[config.mk]
export PLATFORM = ihp-sg13g2
export DESIGN_NAME = lutram_dp_init
export DESIGN_NICKNAME = d
export VERILOG_FILES = /design/src/rtl/lutram_pkg.sv /design/src/rtl/lutram_clr_seq.sv /design/src/rtl/lutram_dp_init.sv
export SDC_FILE = /design/constraint.sdc
export NUM_CORES = 1
export LEC_CHECK = 0
export BUFFER_PORTS_ARGS = -buffer_cell sg13g2_buf_2
export CORE_MARGIN = 20
export CORE_UTILIZATION = 23
export DETAILED_ROUTE_END_ITERATION = 10
export PLACE_DENSITY = 0.47
export SETUP_SLACK_MARGIN = 0.3
export SLEW_MARGIN = 40
export SYNTH_ARGS = -nofsm -noshare
export SYNTH_HDL_FRONTEND = slang
export SYNTH_SLANG_ARGS = --single-unit
[constraint.sdc]
create_clock -name WCLK -period 1.78 [get_ports WCLK]
set_input_delay 0.089 -clock WCLK [delete_from_list [all_inputs] [get_ports WCLK]]
set_output_delay 0.089 -clock WCLK [all_outputs]
set_load 0.05 [all_outputs]
[src/rtl/lutram_pkg.sv]
// Shared state type and INIT word extraction for the dual-port LUT RAM.
package lutram_pkg;

  localparam int unsigned MAX_WIDTH     = 64;
  localparam int unsigned MAX_ADDR_W    = 8;
  localparam int unsigned MAX_INIT_BITS = MAX_WIDTH * (2 ** MAX_ADDR_W);

  typedef enum logic {
    ST_IDLE  = 1'b0,
    ST_CLEAR = 1'b1
  } lutram_st_t;

  // Word k of a zero-extended INIT image; caller truncates to its own width.
  function automatic logic [MAX_WIDTH-1:0] init_word(
    input logic [MAX_INIT_BITS-1:0] init,
    input int unsigned              width,
    input int unsigned              k
  );
    logic [MAX_INIT_BITS-1:0] shifted;
    shifted = init >> (k * width);
    return shifted[MAX_WIDTH-1:0];
  endfunction

endpackage

[src/rtl/lutram_clr_seq.sv]
// Clear sequencer: restores every word from INIT after reset or on request,
// otherwise passes user writes through to the array.
//
//   state    | meaning
//   ---------+-----------------------------------------------------------
//   ST_IDLE  | user writes pass through; CLR starts a restore
//   ST_CLEAR | one INIT word per cycle at clr_addr; user writes dropped
module lutram_clr_seq
  import lutram_pkg::*;
#(
  parameter int unsigned                      WIDTH  = 8,
  parameter int unsigned                      ADDR_W = 5,
  parameter logic [WIDTH*(2**ADDR_W)-1:0]     INIT   = '0
) (
  input  logic              clk_sys,
  input  logic              rst_b,
  input  logic              we,
  input  logic [ADDR_W-1:0] addr,
  input  logic [WIDTH-1:0]  data,
  input  logic              clr,
  output logic              busy,
  output logic              mem_we,
  output logic [ADDR_W-1:0] mem_addr,
  output logic [WIDTH-1:0]  mem_data
);

  localparam int unsigned              DEPTH     = 2 ** ADDR_W;
  localparam logic [MAX_INIT_BITS-1:0] INIT_EXT  = MAX_INIT_BITS'(INIT);
  localparam logic [ADDR_W-1:0]        LAST_ADDR = ADDR_W'(DEPTH - 1);

  lutram_st_t        state, state_nxt;
  logic [ADDR_W-1:0] clr_addr, clr_addr_nxt;

  always_ff @(posedge clk_sys or negedge rst_b) begin
    if (!rst_b) begin
      state    <= ST_CLEAR;
      clr_addr <= '0;
    end else begin
      state    <= state_nxt;
      clr_addr <= clr_addr_nxt;
    end
  end

  always_comb begin
    state_nxt    = state;
    clr_addr_nxt = clr_addr;
    mem_we       = 1'b0;
    mem_addr     = addr;
    mem_data     = data;
    case (state)
      ST_IDLE: begin
        // A write on the same edge as a CLR accept is dropped.
        if (clr) begin
          state_nxt    = ST_CLEAR;
          clr_addr_nxt = '0;
        end else begin
          mem_we = we;
        end
      end
      ST_CLEAR: begin
        mem_we       = 1'b1;
        mem_addr     = clr_addr;
        mem_data     = WIDTH'(init_word(INIT_EXT, WIDTH, 32'(clr_addr)));
        clr_addr_nxt = clr_addr + ADDR_W'(1);
        if (clr_addr == LAST_ADDR) state_nxt = ST_IDLE;
      end
      default: state_nxt = ST_IDLE;
    endcase
  end

  assign busy = (state == ST_CLEAR);

endmodule

[src/rtl/lutram_dp_init.sv]
// Dual-port distributed RAM (one R/W port, one read port) with INIT restore
// on reset release or CLR, and optionally registered read-first DPO.
module lutram_dp_init
  import lutram_pkg::*;
#(
  parameter int unsigned                  WIDTH   = 8,
  parameter int unsigned                  ADDR_W  = 5,
  parameter logic [WIDTH*(2**ADDR_W)-1:0] INIT    = '0,
  parameter bit                           DPO_REG = 1'b0
) (
  input  logic              WCLK,
  input  logic              RSTN,
  input  logic              WE,
  input  logic [ADDR_W-1:0] A,
  input  logic [WIDTH-1:0]  D,
  input  logic [ADDR_W-1:0] DPRA,
  input  logic              CLR,
  output logic [WIDTH-1:0]  SPO,
  output logic [WIDTH-1:0]  DPO,
  output logic              BUSY
);

  localparam int unsigned DEPTH = 2 ** ADDR_W;

  // Array contents are never reset; the sequencer restores them instead.
  logic [DEPTH-1:0][WIDTH-1:0] mem = INIT;

  logic              mem_we;
  logic [ADDR_W-1:0] mem_addr;
  logic [WIDTH-1:0]  mem_data;

  lutram_clr_seq #(
    .WIDTH  (WIDTH),
    .ADDR_W (ADDR_W),
    .INIT   (INIT)
  ) u_clr_seq (
    .clk_sys  (WCLK),
    .rst_b    (RSTN),
    .we       (WE),
    .addr     (A),
    .data     (D),
    .clr      (CLR),
    .busy     (BUSY),
    .mem_we   (mem_we),
    .mem_addr (mem_addr),
    .mem_data (mem_data)
  );

  // The sequencer sits in ST_CLEAR during reset; hold writes until release.
  always_ff @(posedge WCLK) begin
    if (mem_we && RSTN) mem[mem_addr] <= mem_data;
  end

  assign SPO = mem[A];

  if (DPO_REG) begin : g_dpo_reg
    logic [WIDTH-1:0] dpo_q;
    always_ff @(posedge WCLK or negedge RSTN) begin
      if (!RSTN) dpo_q <= '0;
      else       dpo_q <= mem[DPRA];
    end
    assign DPO = dpo_q;
  end else begin : g_dpo_async
    assign DPO = mem[DPRA];
  end

endmodule

==> results of run 1 <==
-- registers in the layout (all words and copies together), names as in the netlist --
| name | count |
|---|---|
| mem | 256 |
| u_clr_seq.busy | 1 |
| u_clr_seq.clr_addr | 5 |
-- power groups by stage --
stage	logic (uW)	clock network, uW	registers, uW
detailed placement	2630	0	9340
finish	2870	5950	9300
CTS	2820	6010	9280
global route	3070	6230	9350
floorplan	2180	0	9160
global placement	2610	0	9330
-- area by class of cell --
class                      count  area share [%]
multi-input combinational    649            38.1
inverter                       3          0.0676
clock buffer                  49            6.90
sequential                   262            40.1
clock inverter                 1          0.0225
tie                          256            5.77
timing repair buffer         252            9.02
-- metrics by stage --
| step | total power (uW) | setup WS, ns |
|---|---|---|
| finish | 18100 | 0.299 |
| global route | 18700 | 0.191 |
| CTS | 18100 | 0.234 |
| detailed placement | 12000 | 0.00891 |
| global placement | 11900 | -0.0419 |
| floorplan | 11300 | 0.326 |
-- cells in the mapped netlist (11+ instances only) --
| cell | number | area (um2) |
|---|---|---|
| buf_2 | 55 | 499 |
| or2_1 | 45 | 408 |
| mux2_1 | 262 | 4750 |
| nand4_1 | 34 | 370 |
| buf_4 | 46 | 668 |
| mux4_1 | 127 | 4840 |
| buf_1 | 29 | 210 |
| dfrbpq_1 | 262 | 12800 |
| nor2b_1 | 11 | 99.8 |
| o21ai_1 | 69 | 626 |
| nor4_1 | 17 | 185 |
| nand2b_1 | 26 | 236 |
-- metal layers --
layer | up-vias | track usage, % | wire [um]
Metal5 | - | 0 | 0
Metal4 | 0 | 0.00584 | 631
Metal3 | 118 | 10.6 | 32200
Metal2 | 4466 | 12.8 | 31700
Metal1 | 4874 | - | -
-- tightest hold or removal path, stage by stage --
cell and delay (ns):
buf_2 0.11, nand3b_1 0.10, o21ai_1 0.04
-- logic make-up (layout without fill, tap and decap cells) --
group / after synthesis / in the layout / share of synthesized area [%]
other: 1 / 256 / 0.0273
muxes: 389 / 389 / 36.1
xor gates and xnor gates: 3 / 3 / 0.164
buffers and inverters: 143 / 305 / 6.15
AOI/OAI and AO/OA: 73 / 73 / 2.53
and+or+nand+nor: 184 / 184 / 6.74
DFF: 262 / 262 / 48.3
-- path summary, 6_finish.rpt --
| kind | from | to | slack (ns) | cells after the start |
|---|---|---|---|---|
| min in group asynchronous | RSTN | u_clr_seq.clr_addr[3] | 0.28 | 2 |
| max in group asynchronous | RSTN | u_clr_seq.clr_addr[1] | 1.48 | 2 |
| min | CLR | u_clr_seq.clr_addr[2] | 0.11 | 3 |
| max | mem[171] | DPO[3] | 0.30 | 6 |
| min reg2reg | mem[98] | mem[98] | 0.33 | 1 |
| max reg2reg | u_clr_seq.busy | mem[235] | 0.36 | 8 |
-- what timing repair did --
item                       in CTS  in global routing
hold buffers                    0                  0
setup endpoints to repair     263                253
pin swaps                      17                 16
setup buffers                  11                 14
hold endpoints to repair        0                  0
resized for setup             103                 63
==> impl_metrics.csv, run 1 <==
group,metric,value,unit
floorplan,start_util,23.3,%
clocking,clockRootBuffer,"buf_16",
worst_setup_path,critPathMaxStageDelay,0.20,ns
final_layout,fin_util,28.2,%
final_layout,final_cells,1472,
floorplan,fp-row-count,89,
clocking,cts_buffers,42,
synth,avgSynthCellArea,25.2,um2
worst_setup_path,cpMaxStageDelayCell,"nor4_2",
placement,gp_congestion,0.466,
clocking,clkLatencyLatePin,0.28,ns
pwr,pwr-share-seq,51.3,%
drt,wire_per_inst,43.8,um
drt,dr.pass1.iters,4,
placement,dp_hpwl,48500,um
synth,yosysSeqAreaShare,48.3,%
synth,ys_seq_elements,262,
drt,drtIter0Drc,377,
job,drv_cap,0,
worst_setup_path,setup.worst_path.end_class,"primary output",
global_routing,grt_pass1_vias,10362,
global_routing,grt_overflow,0,
pwr,peakVddDrop,9410,uV
sta,worstMarginPinSlew,0.458,ns
final_layout,multi_input_area,12300,um2
sta,whs,0.113,ns
global_routing,grt_pass1_wl,90700,um
worst_setup_path,critPathKind,"flip-flop to primary output",
pwr,p_sw,3620,uW
final_layout,final_cell_area,32200,um2
sta,drv_fanout,0,
final_layout,seq_area,12900,um2
sta,skew,0.00822,ns
run_status,outcome,"finished clean",
global_routing,grt_use_total,5.81,%
synth,synth_area,26600,um2
synth,synth.distinct_cells,30,
clocking,clockBufferDepth,3,
final_layout,n_fill_cell,7398,
pwr,switching_share,20.0,%
drt,avgViaCountPerCell,6.43,
final_layout,syn_to_final_growth,21.2,%
sta,period_share,83.2,%
final_layout,layout_commonest_cell,"mux2_1",
floorplan,fp.coreArea,114000,um2
clocking,h-tree-depth,3,
sta,setup_viol,0,
synth,syn_inst,1055,
sta,fin_tns_setup,0,ns
drt,routed_wirelength,64500,um
placement,dpl.cell_count,1397,
worst_setup_path,crit_buf_inv,2,
pwr,p_clk_share,32.8,%
floorplan,die_x,380,um
global_routing,antenna_found_initial,0,
sta,rsz0062_at_grt,"true",
floorplan,die_area,144000,um2
worst_setup_path,path_delay_family,"simple AND/OR/NAND/NOR gates",
final_layout,final_nets,1488,
final_layout,antenna_cells,0,
synth,ys.warnings.count,1,
synth,synth_ff_type,"dfrbpq_1",
clocking,clock_sinks,262,
sta,fmax,0.675,GHz
floorplan,ios,39,
worst_setup_path,cp.required,1.69,ns
clocking,cts_tree,"done",
pwr,powerDensity,562,nW/um2
clocking,path_clk_slew,0.02,ns
worst_setup_path,arrival,1.39,ns
placement,placed_area,29000,um2
drt,drc_errors,0,
final_layout,drive_above_1_share,19.2,%
worst_setup_path,crit_fanout,3,
final_layout,layout_common_cells,"262 x mux2_1, 256 x tiehi, 212 x dfrbpq_1, 127 x mux4_1, 96 x buf_1",
min_path,hold_class,"primary input to flip-flop",
drt,ant_nets,0,
placement,port-buffer-count,38,
sta,finalHoldViolCount,0,
sta,period_needed,1.48,ns
sta,relSlewSlack,81.7,%
pwr,internal_power,14500,uW
worst_setup_path,worstSetupStartpointType,"flip-flop",
drt,vias,9458,
floorplan,tapCellCount,0,
global_routing,grt_max_degree,9,
worst_setup_path,path_cells,"mux4_1 > or2_1 > o21ai_1 > buf_2 > nor4_2 > buf_8",
pwr,p_leak,5.34,uW
floorplan,die_y,380,um
sta,maxSlewViolCount,0,
pwr,pwr-share-comb,15.8,%
Note: power is estimated with default switching activity, not from simulation.
==> run 2: changes to the inputs <==
--- a/config.mk
+++ b/config.mk
@@ -9,7 +9,7 @@
 export CORE_MARGIN = 20
 export CORE_UTILIZATION = 23
 export DETAILED_ROUTE_END_ITERATION = 10
-export PLACE_DENSITY = 0.47
+export PLACE_DENSITY = 0.48
 export SETUP_SLACK_MARGIN = 0.3
 export SLEW_MARGIN = 40
 export SYNTH_ARGS = -nofsm -noshare
==> constraint.sdc (replaced) <==
create_clock -name WCLK -period 1.3 [get_ports WCLK]
set_input_delay 0.065 -clock WCLK [delete_from_list [all_inputs] [get_ports WCLK]]
set_output_delay 0.065 -clock WCLK [all_outputs]
set_load 0.05 [all_outputs]
==> run 2 against run 1 <==
  * The run now ends with setup timing unresolved
  * Via count up 1.3%
  * Non-clock buffer count up 62
  * Global-route usage fell by 0.055 points
  * Clock power grew 38%
  * Hold slack worse by 0.062 ns
  * First-iteration DRC count fell by 2.4%
  * Cell count grew 4.2%
  * Sequential cell count stayed put
==> impl_metrics.csv, run 2 (synthesis gave the netlist of run 1 again) <==
group,metric,value,unit
clocking,h-tree-depth,3,
pwr,switching_share,20.1,%
sta,fmax,0.739,GHz
clocking,clkLatencyLatePin,0.27,ns
floorplan,fp-row-count,89,
floorplan,fp.coreArea,114000,um2
floorplan,die_x,380,um
sta,relSlewSlack,85.5,%
drt,dr.pass1.iters,4,
final_layout,n_fill_cell,7335,
global_routing,antenna_found_initial,1,
clocking,cts_tree,"done",
job,drv_cap,0,
drt,wl_metal4,739,um
final_layout,syn_to_final_growth,27.9,%
sta,setup_viol,24,
placement,port-buffer-count,38,
drt,metal2Wirelength,32300,um
worst_setup_path,arrival,1.29,ns
pwr,peakVddDrop,9880,uV
sta,worstMarginPinSlew,0.364,ns
floorplan,tapCellCount,0,
drt,routed_wirelength,64100,um
final_layout,drive_above_1_share,23.8,%
drt,ant_nets,0,
worst_setup_path,worstReg2RegStart,"u_clr_seq.busy",
run_status,outcome,"finished with violations",
floorplan,ios,39,
final_layout,final_nets,1550,
drt,avgViaCountPerCell,6.25,
sta,fin_ws,-0.0540,ns
global_routing,grt_use_total,5.75,%
drt,dr_wl_metal3,31100,um
min_path,min_from,"CLR",
worst_setup_path,startpoint,"mem[17]",
sta,maxSlewViolCount,0,
final_layout,layout_commonest_cell,"mux2_1",
pwr,pwr-share-comb,17.8,%
pwr,powerDensity,749,nW/um2
clocking,cts_buffers,42,
pwr,internal_power,20300,uW
drt,drtIter0Drc,368,
global_routing,metal2_usage,13.1,%
clocking,hold_buffers,0,
global_routing,grt_pass1_wl,90600,um
final_layout,multi_input_area,12300,um2
worst_setup_path,worstSetupStartpointType,"flip-flop",
final_layout,antenna_cells,0,
sta,period_share,104,%
pwr,pwr-share-seq,50.0,%
drt,wire_per_inst,41.8,um
final_layout,fin_util,29.8,%
min_path,hold_class,"primary input to flip-flop",
drt,vias,9583,
worst_setup_path,cpMaxStageDelayCell,"nor4_2",
clocking,clockRootBuffer,"buf_16",
pwr,p_leak,5.26,uW
sta,finalHoldViolCount,0,
global_routing,grt_overflow,0,
clocking,clockBufferDepth,3,
worst_setup_path,cp.required,1.24,ns
clocking,clock_sinks,262,
pwr,p_sw,5120,uW
run_status,violations,"setup timing",
global_routing,grt_busiest_layer,"Metal2",
final_layout,final_cells,1534,
final_layout,layout_common_cells,"260 x mux2_1, 256 x tiehi, 195 x dfrbpq_1, 127 x mux4_1, 98 x buf_1",
worst_setup_path,critPathMaxStageDelay,0.28,ns
placement,dpl.cell_count,1443,
worst_setup_path,crit_fanout,3,
final_layout,seq_area,13000,um2
sta,drv_fanout,0,
sta,skew,0.00386,ns
global_routing,grt_max_degree,9,
clocking,path_clk_slew,0.02,ns
floorplan,die_area,144000,um2
sta,period_needed,1.35,ns
global_routing,grt_pass1_vias,10611,
drt,drc_errors,0,
sta,rsz0062_at_grt,"true",
sta,whs,0.0515,ns
worst_setup_path,critPathKind,"flip-flop to primary output",
placement,gp_congestion,0.460,
global_routing,use_metal4,0,%
placement,dp_hpwl,48400,um
pwr,power,25500,uW
worst_setup_path,path_cells,"mux4_1 > nand2b_1 > o21ai_1 > nor4_2 > buf_8",
global_routing,metal3_usage,10.2,%
worst_setup_path,setup.worst_path.end_class,"primary output",
pwr,p_clk_share,32.2,%
floorplan,start_util,23.3,%
floorplan,die_y,380,um
final_layout,regMostFlops,"mem",
final_layout,largest_reg_flops,256,
-- run 2: changes by cell type in the layout (fill, tap and decap cells not counted), sizes merged --
| cell | previous run | this run |
|---|---|---|
| buf | 301 | 363 |
-- run 2: worst max-delay path: cells and delay by family (launching register included) --
kind                   cells  cell delay [ns]
multiplexers               1             0.17
flip-flops                 1             0.19
buffers and inverters      1             0.16
AND/OR/NAND/NOR            2             0.35
AO/OA/AOI/OAI              1             0.15
-- run 2: area by class of cell --
class / count / area share (%)
Timing Repair Buffer: 314 / 13.5
Multi-Input combinational cell: 649 / 36.2
Clock inverter: 1 / 0.0214
Inverter: 3 / 0.0854
Tie cell: 256 / 5.47
Sequential cell: 262 / 38.1
Clock buffer: 49 / 6.54
-- run 2: power by group through the flow --
stage	combinational (uW)	sequential [uW]	clock (uW)
2_1_floorplan	3110	12500	0
3_3_place_gp	4170	12800	0
3_5_place_dp	4210	12800	0
4_1_cts	4500	12700	8270
5_1_grt	4850	12800	8590
6_report	4540	12700	8210
-- run 2: path summary, 6_finish.rpt --
kind | depth (start not counted) | slack (ns) | end
max | 5 | -0.05 | DPO[1]
min | 3 | 0.05 | u_clr_seq.clr_addr[2]
max reg2reg | 8 | -0.03 | mem[172]
min reg2reg | 1 | 0.32 | mem[27]
max in group asynchronous | 2 | 1.01 | u_clr_seq.clr_addr[1]
min in group asynchronous | 2 | 0.27 | u_clr_seq.clr_addr[3]
-- run 2: through the flow --
step | setup TNS, ns | instance area (um2) | setup slack [ns]
2_1_floorplan | 0 | 29100 | 0.224
3_3_place_gp | -2.34 | 30800 | -0.0948
3_5_place_dp | -2.60 | 30800 | -0.0996
4_1_cts | -1.09 | 33800 | -0.125
5_1_grt | -14.27 | 34000 | -0.184
6_report | -0.394 | 34000 | -0.0540
-- run 2: timing repair --
action / 4_1_cts / 5_1_grt
endpoints found under the setup margin: 272 / 273
gates resized for setup: 126 / 26
setup buffers: 30 / 11
pin swaps: 37 / 18
-- run 2: layer usage --
metal	vias to the layer above	part of all wire (%)
Metal5	-	0
Metal4	0	1.2
Metal3	86	48
Metal2	4491	50
Metal1	5006	-
==> run 3: changes to the inputs <==
--- a/config.mk
+++ b/config.mk
@@ -7,9 +7,9 @@
 export LEC_CHECK = 0
 export BUFFER_PORTS_ARGS = -buffer_cell sg13g2_buf_2
 export CORE_MARGIN = 20
-export CORE_UTILIZATION = 23
+export CORE_UTILIZATION = 50
 export DETAILED_ROUTE_END_ITERATION = 10
-export PLACE_DENSITY = 0.48
+export PLACE_DENSITY = 0.81
 export SETUP_SLACK_MARGIN = 0.3
 export SLEW_MARGIN = 40
 export SYNTH_ARGS = -nofsm -noshare
==> run 3 against run 2 <==
  * Sequential power is essentially flat
  * Hold slack lost 0.0027 ns
  * Combinational power shrank 7.0%
  * Clock power shrank 8.9%
  * The run still ends with setup timing unresolved
  * Count of clock-buffer cells in the layout is the same
  * Critical endpoint is now SPO[0]
  * Global-route usage grew 4.5 points
  * Critical path type unchanged
  * Clock skew grew 0.0057 ns
==> impl_metrics.csv, run 3 (synthesis gave the netlist of run 1 again) <==
group,metric,value,unit
run_status,outcome,"finished with violations",
run_status,violations,"setup timing",
final_layout,regMostFlops,"mem",
floorplan,fp-row-count,60,
sta,maxSlewViolCount,0,
sta,period_needed,1.41,ns
worst_setup_path,reg2reg_slack,0.03,ns
drt,drc_errors,0,
min_path,min_from,"D[5]",
drt,vias,10017,
drt,dr.pass1.iters,4,
final_layout,layout_commonest_cell,"mux2_1",
clocking,clock_sinks,262,
worst_setup_path,critPathKind,"flip-flop to primary output",
final_layout,syn_to_final_growth,23.4,%
min_path,hold_end,"mem[5]",
placement,port-buffer-count,38,
drt,avgViaCountPerCell,6.73,
global_routing,grt_pass1_wl,84500,um
worst_setup_path,reg2reg_to,"mem[144]",
sta,fin_ws,-0.114,ns
pwr,p_leak,1.49,uW
clocking,cts_tree,"done",
floorplan,die_area,73200,um2
sta,setup_viol,15,
min_path,worstHoldPathCells,3,
sta,relSlewSlack,85.2,%
sta,finalHoldViolCount,0,
worst_setup_path,worstReg2RegStart,"u_clr_seq.busy",
worst_setup_path,crit_fanout,3,
final_layout,seq_area,13000,um2
final_layout,layout_common_cells,"261 x mux2_1, 256 x tiehi, 194 x dfrbpq_1, 127 x mux4_1, 84 x buf_1",
clocking,clockRootBuffer,"buf_8",
sta,fmax,0.707,GHz
final_layout,multi_input_area,12300,um2
job,drv_cap,0,
min_path,hold_class,"primary input to flip-flop",
global_routing,antenna_found_initial,0,
global_routing,grt_pass1_vias,10529,
drt,wire_per_inst,38.6,um
sta,skew,0.00961,ns
drt,drtIter0Drc,693,
placement,dp_slack,-0.109,ns
drt,ant_nets,0,
sta,whs,0.0487,ns
placement,dp_hpwl,42500,um
floorplan,tapCellCount,0,
pwr,powerDensity,746,nW/um2
clocking,h-tree-depth,3,
floorplan,ios,39,
clocking,cts_buffers,42,
final_layout,largest_reg_flops,256,
clocking,clkLatencyLatePin,0.31,ns
final_layout,n_fill_cell,2298,
sta,drv_fanout,0,
placement,gp_congestion,0.499,
clocking,path_clk_slew,0.03,ns
floorplan,start_util,51.0,%
floorplan,die_x,271,um
worst_setup_path,setup.worst_path.end_class,"primary output",
final_layout,drive_above_1_share,22.2,%
worst_setup_path,cp.required,1.24,ns
floorplan,fp.coreArea,52100,um2
sta,rsz0062_at_grt,"true",
worst_setup_path,arrival,1.35,ns
sta,worstMarginPinSlew,0.371,ns
final_layout,final_nets,1504,
final_layout,antenna_cells,0,
global_routing,grt_use_total,10.2,%
worst_setup_path,rr_worst_depth,8,
clocking,clockBufferDepth,3,
worst_setup_path,worstSetupStartpointType,"flip-flop",
pwr,peakVddDrop,9160,uV
sta,period_share,109,%
global_routing,grt_overflow,0,
drt,routed_wirelength,57500,um
global_routing,grt_max_degree,9,
sta,fin_tns_setup,-0.715,ns
floorplan,die_y,271,um
==> run 3: changes by cell type in the layout (fill, tap and decap cells not counted), sizes merged <==
cell / delta
buf: -47
dlygate4sd3: +1
==> run 3: how the worst max path moves through the flow <==
stage | startpoint | end | slack, ns
2_1_floorplan | u_clr_seq.busy | mem[198] | 0.22
3_3_place_gp | u_clr_seq.clr_addr[4] | mem[237] | -0.05
3_5_place_dp | u_clr_seq.clr_addr[4] | mem[226] | -0.11
4_1_cts | mem[234] | SPO[2] | -0.11
5_1_grt | mem[170] | SPO[2] | -0.20
6_report | mem[16] | SPO[0] | -0.11
==> run 3: critical path: stages, from the launching register on <==
cell and delay, ns:
dfrbpq_2 0.20, mux4_1 0.21, nand2b_1 0.10, o21ai_1 0.12, nor4_2 0.24, buf_8 0.16
==> run 3: area by class of cell <==
cell class              instances  share of cell area [%]
multi-input cells             649                    37.5
clock inverters                 1                  0.0221
clock buffers                  49                    6.18
tie cells                     256                    5.66
repair buffers                268                    11.0
inverters                       3                  0.0885
flip-flops and latches        262                    39.5
==> run 3: timing repair <==
action                     in CTS  in global routing
pin swaps                      39                 20
hold buffers                    1                  0
hold endpoints to repair        2                  0
setup endpoints to repair     273                273
setup buffers                  21                  5
gates resized for setup       116                 34
==> run 3: power breakdown <==
part	internal (uW)	total (uW)	switching, uW
Combinational	2360	4220	1860
Sequential	12200	12800	518
Clock	4960	7480	2520
==> run 3: metrics by stage <==
stage	utilization, %	power [uW]	std cells	area [um2]
2_1_floorplan	-	15600	1310	29100
3_3_place_gp	57.3	16400	1411	29900
3_5_place_dp	57.3	16500	1411	29900
4_1_cts	62.6	24300	1483	32600
5_1_grt	62.9	25000	1488	32800
6_report	62.9	24500	1488	32800
==> run 3: routing by layer <==
| metal | part of all wire, % | vias up | routed length, um | GRT usage (%) |
|---|---|---|---|---|
| Metal1 | - | 4908 | - | - |
| Metal2 | 54 | 4785 | 31100 | 26.3 |
| Metal3 | 42 | 322 | 24200 | 15.6 |
| Metal4 | 3.9 | 2 | 2260 | 0.284 |
| Metal5 | 0.0070 | - | 4 | 0 |
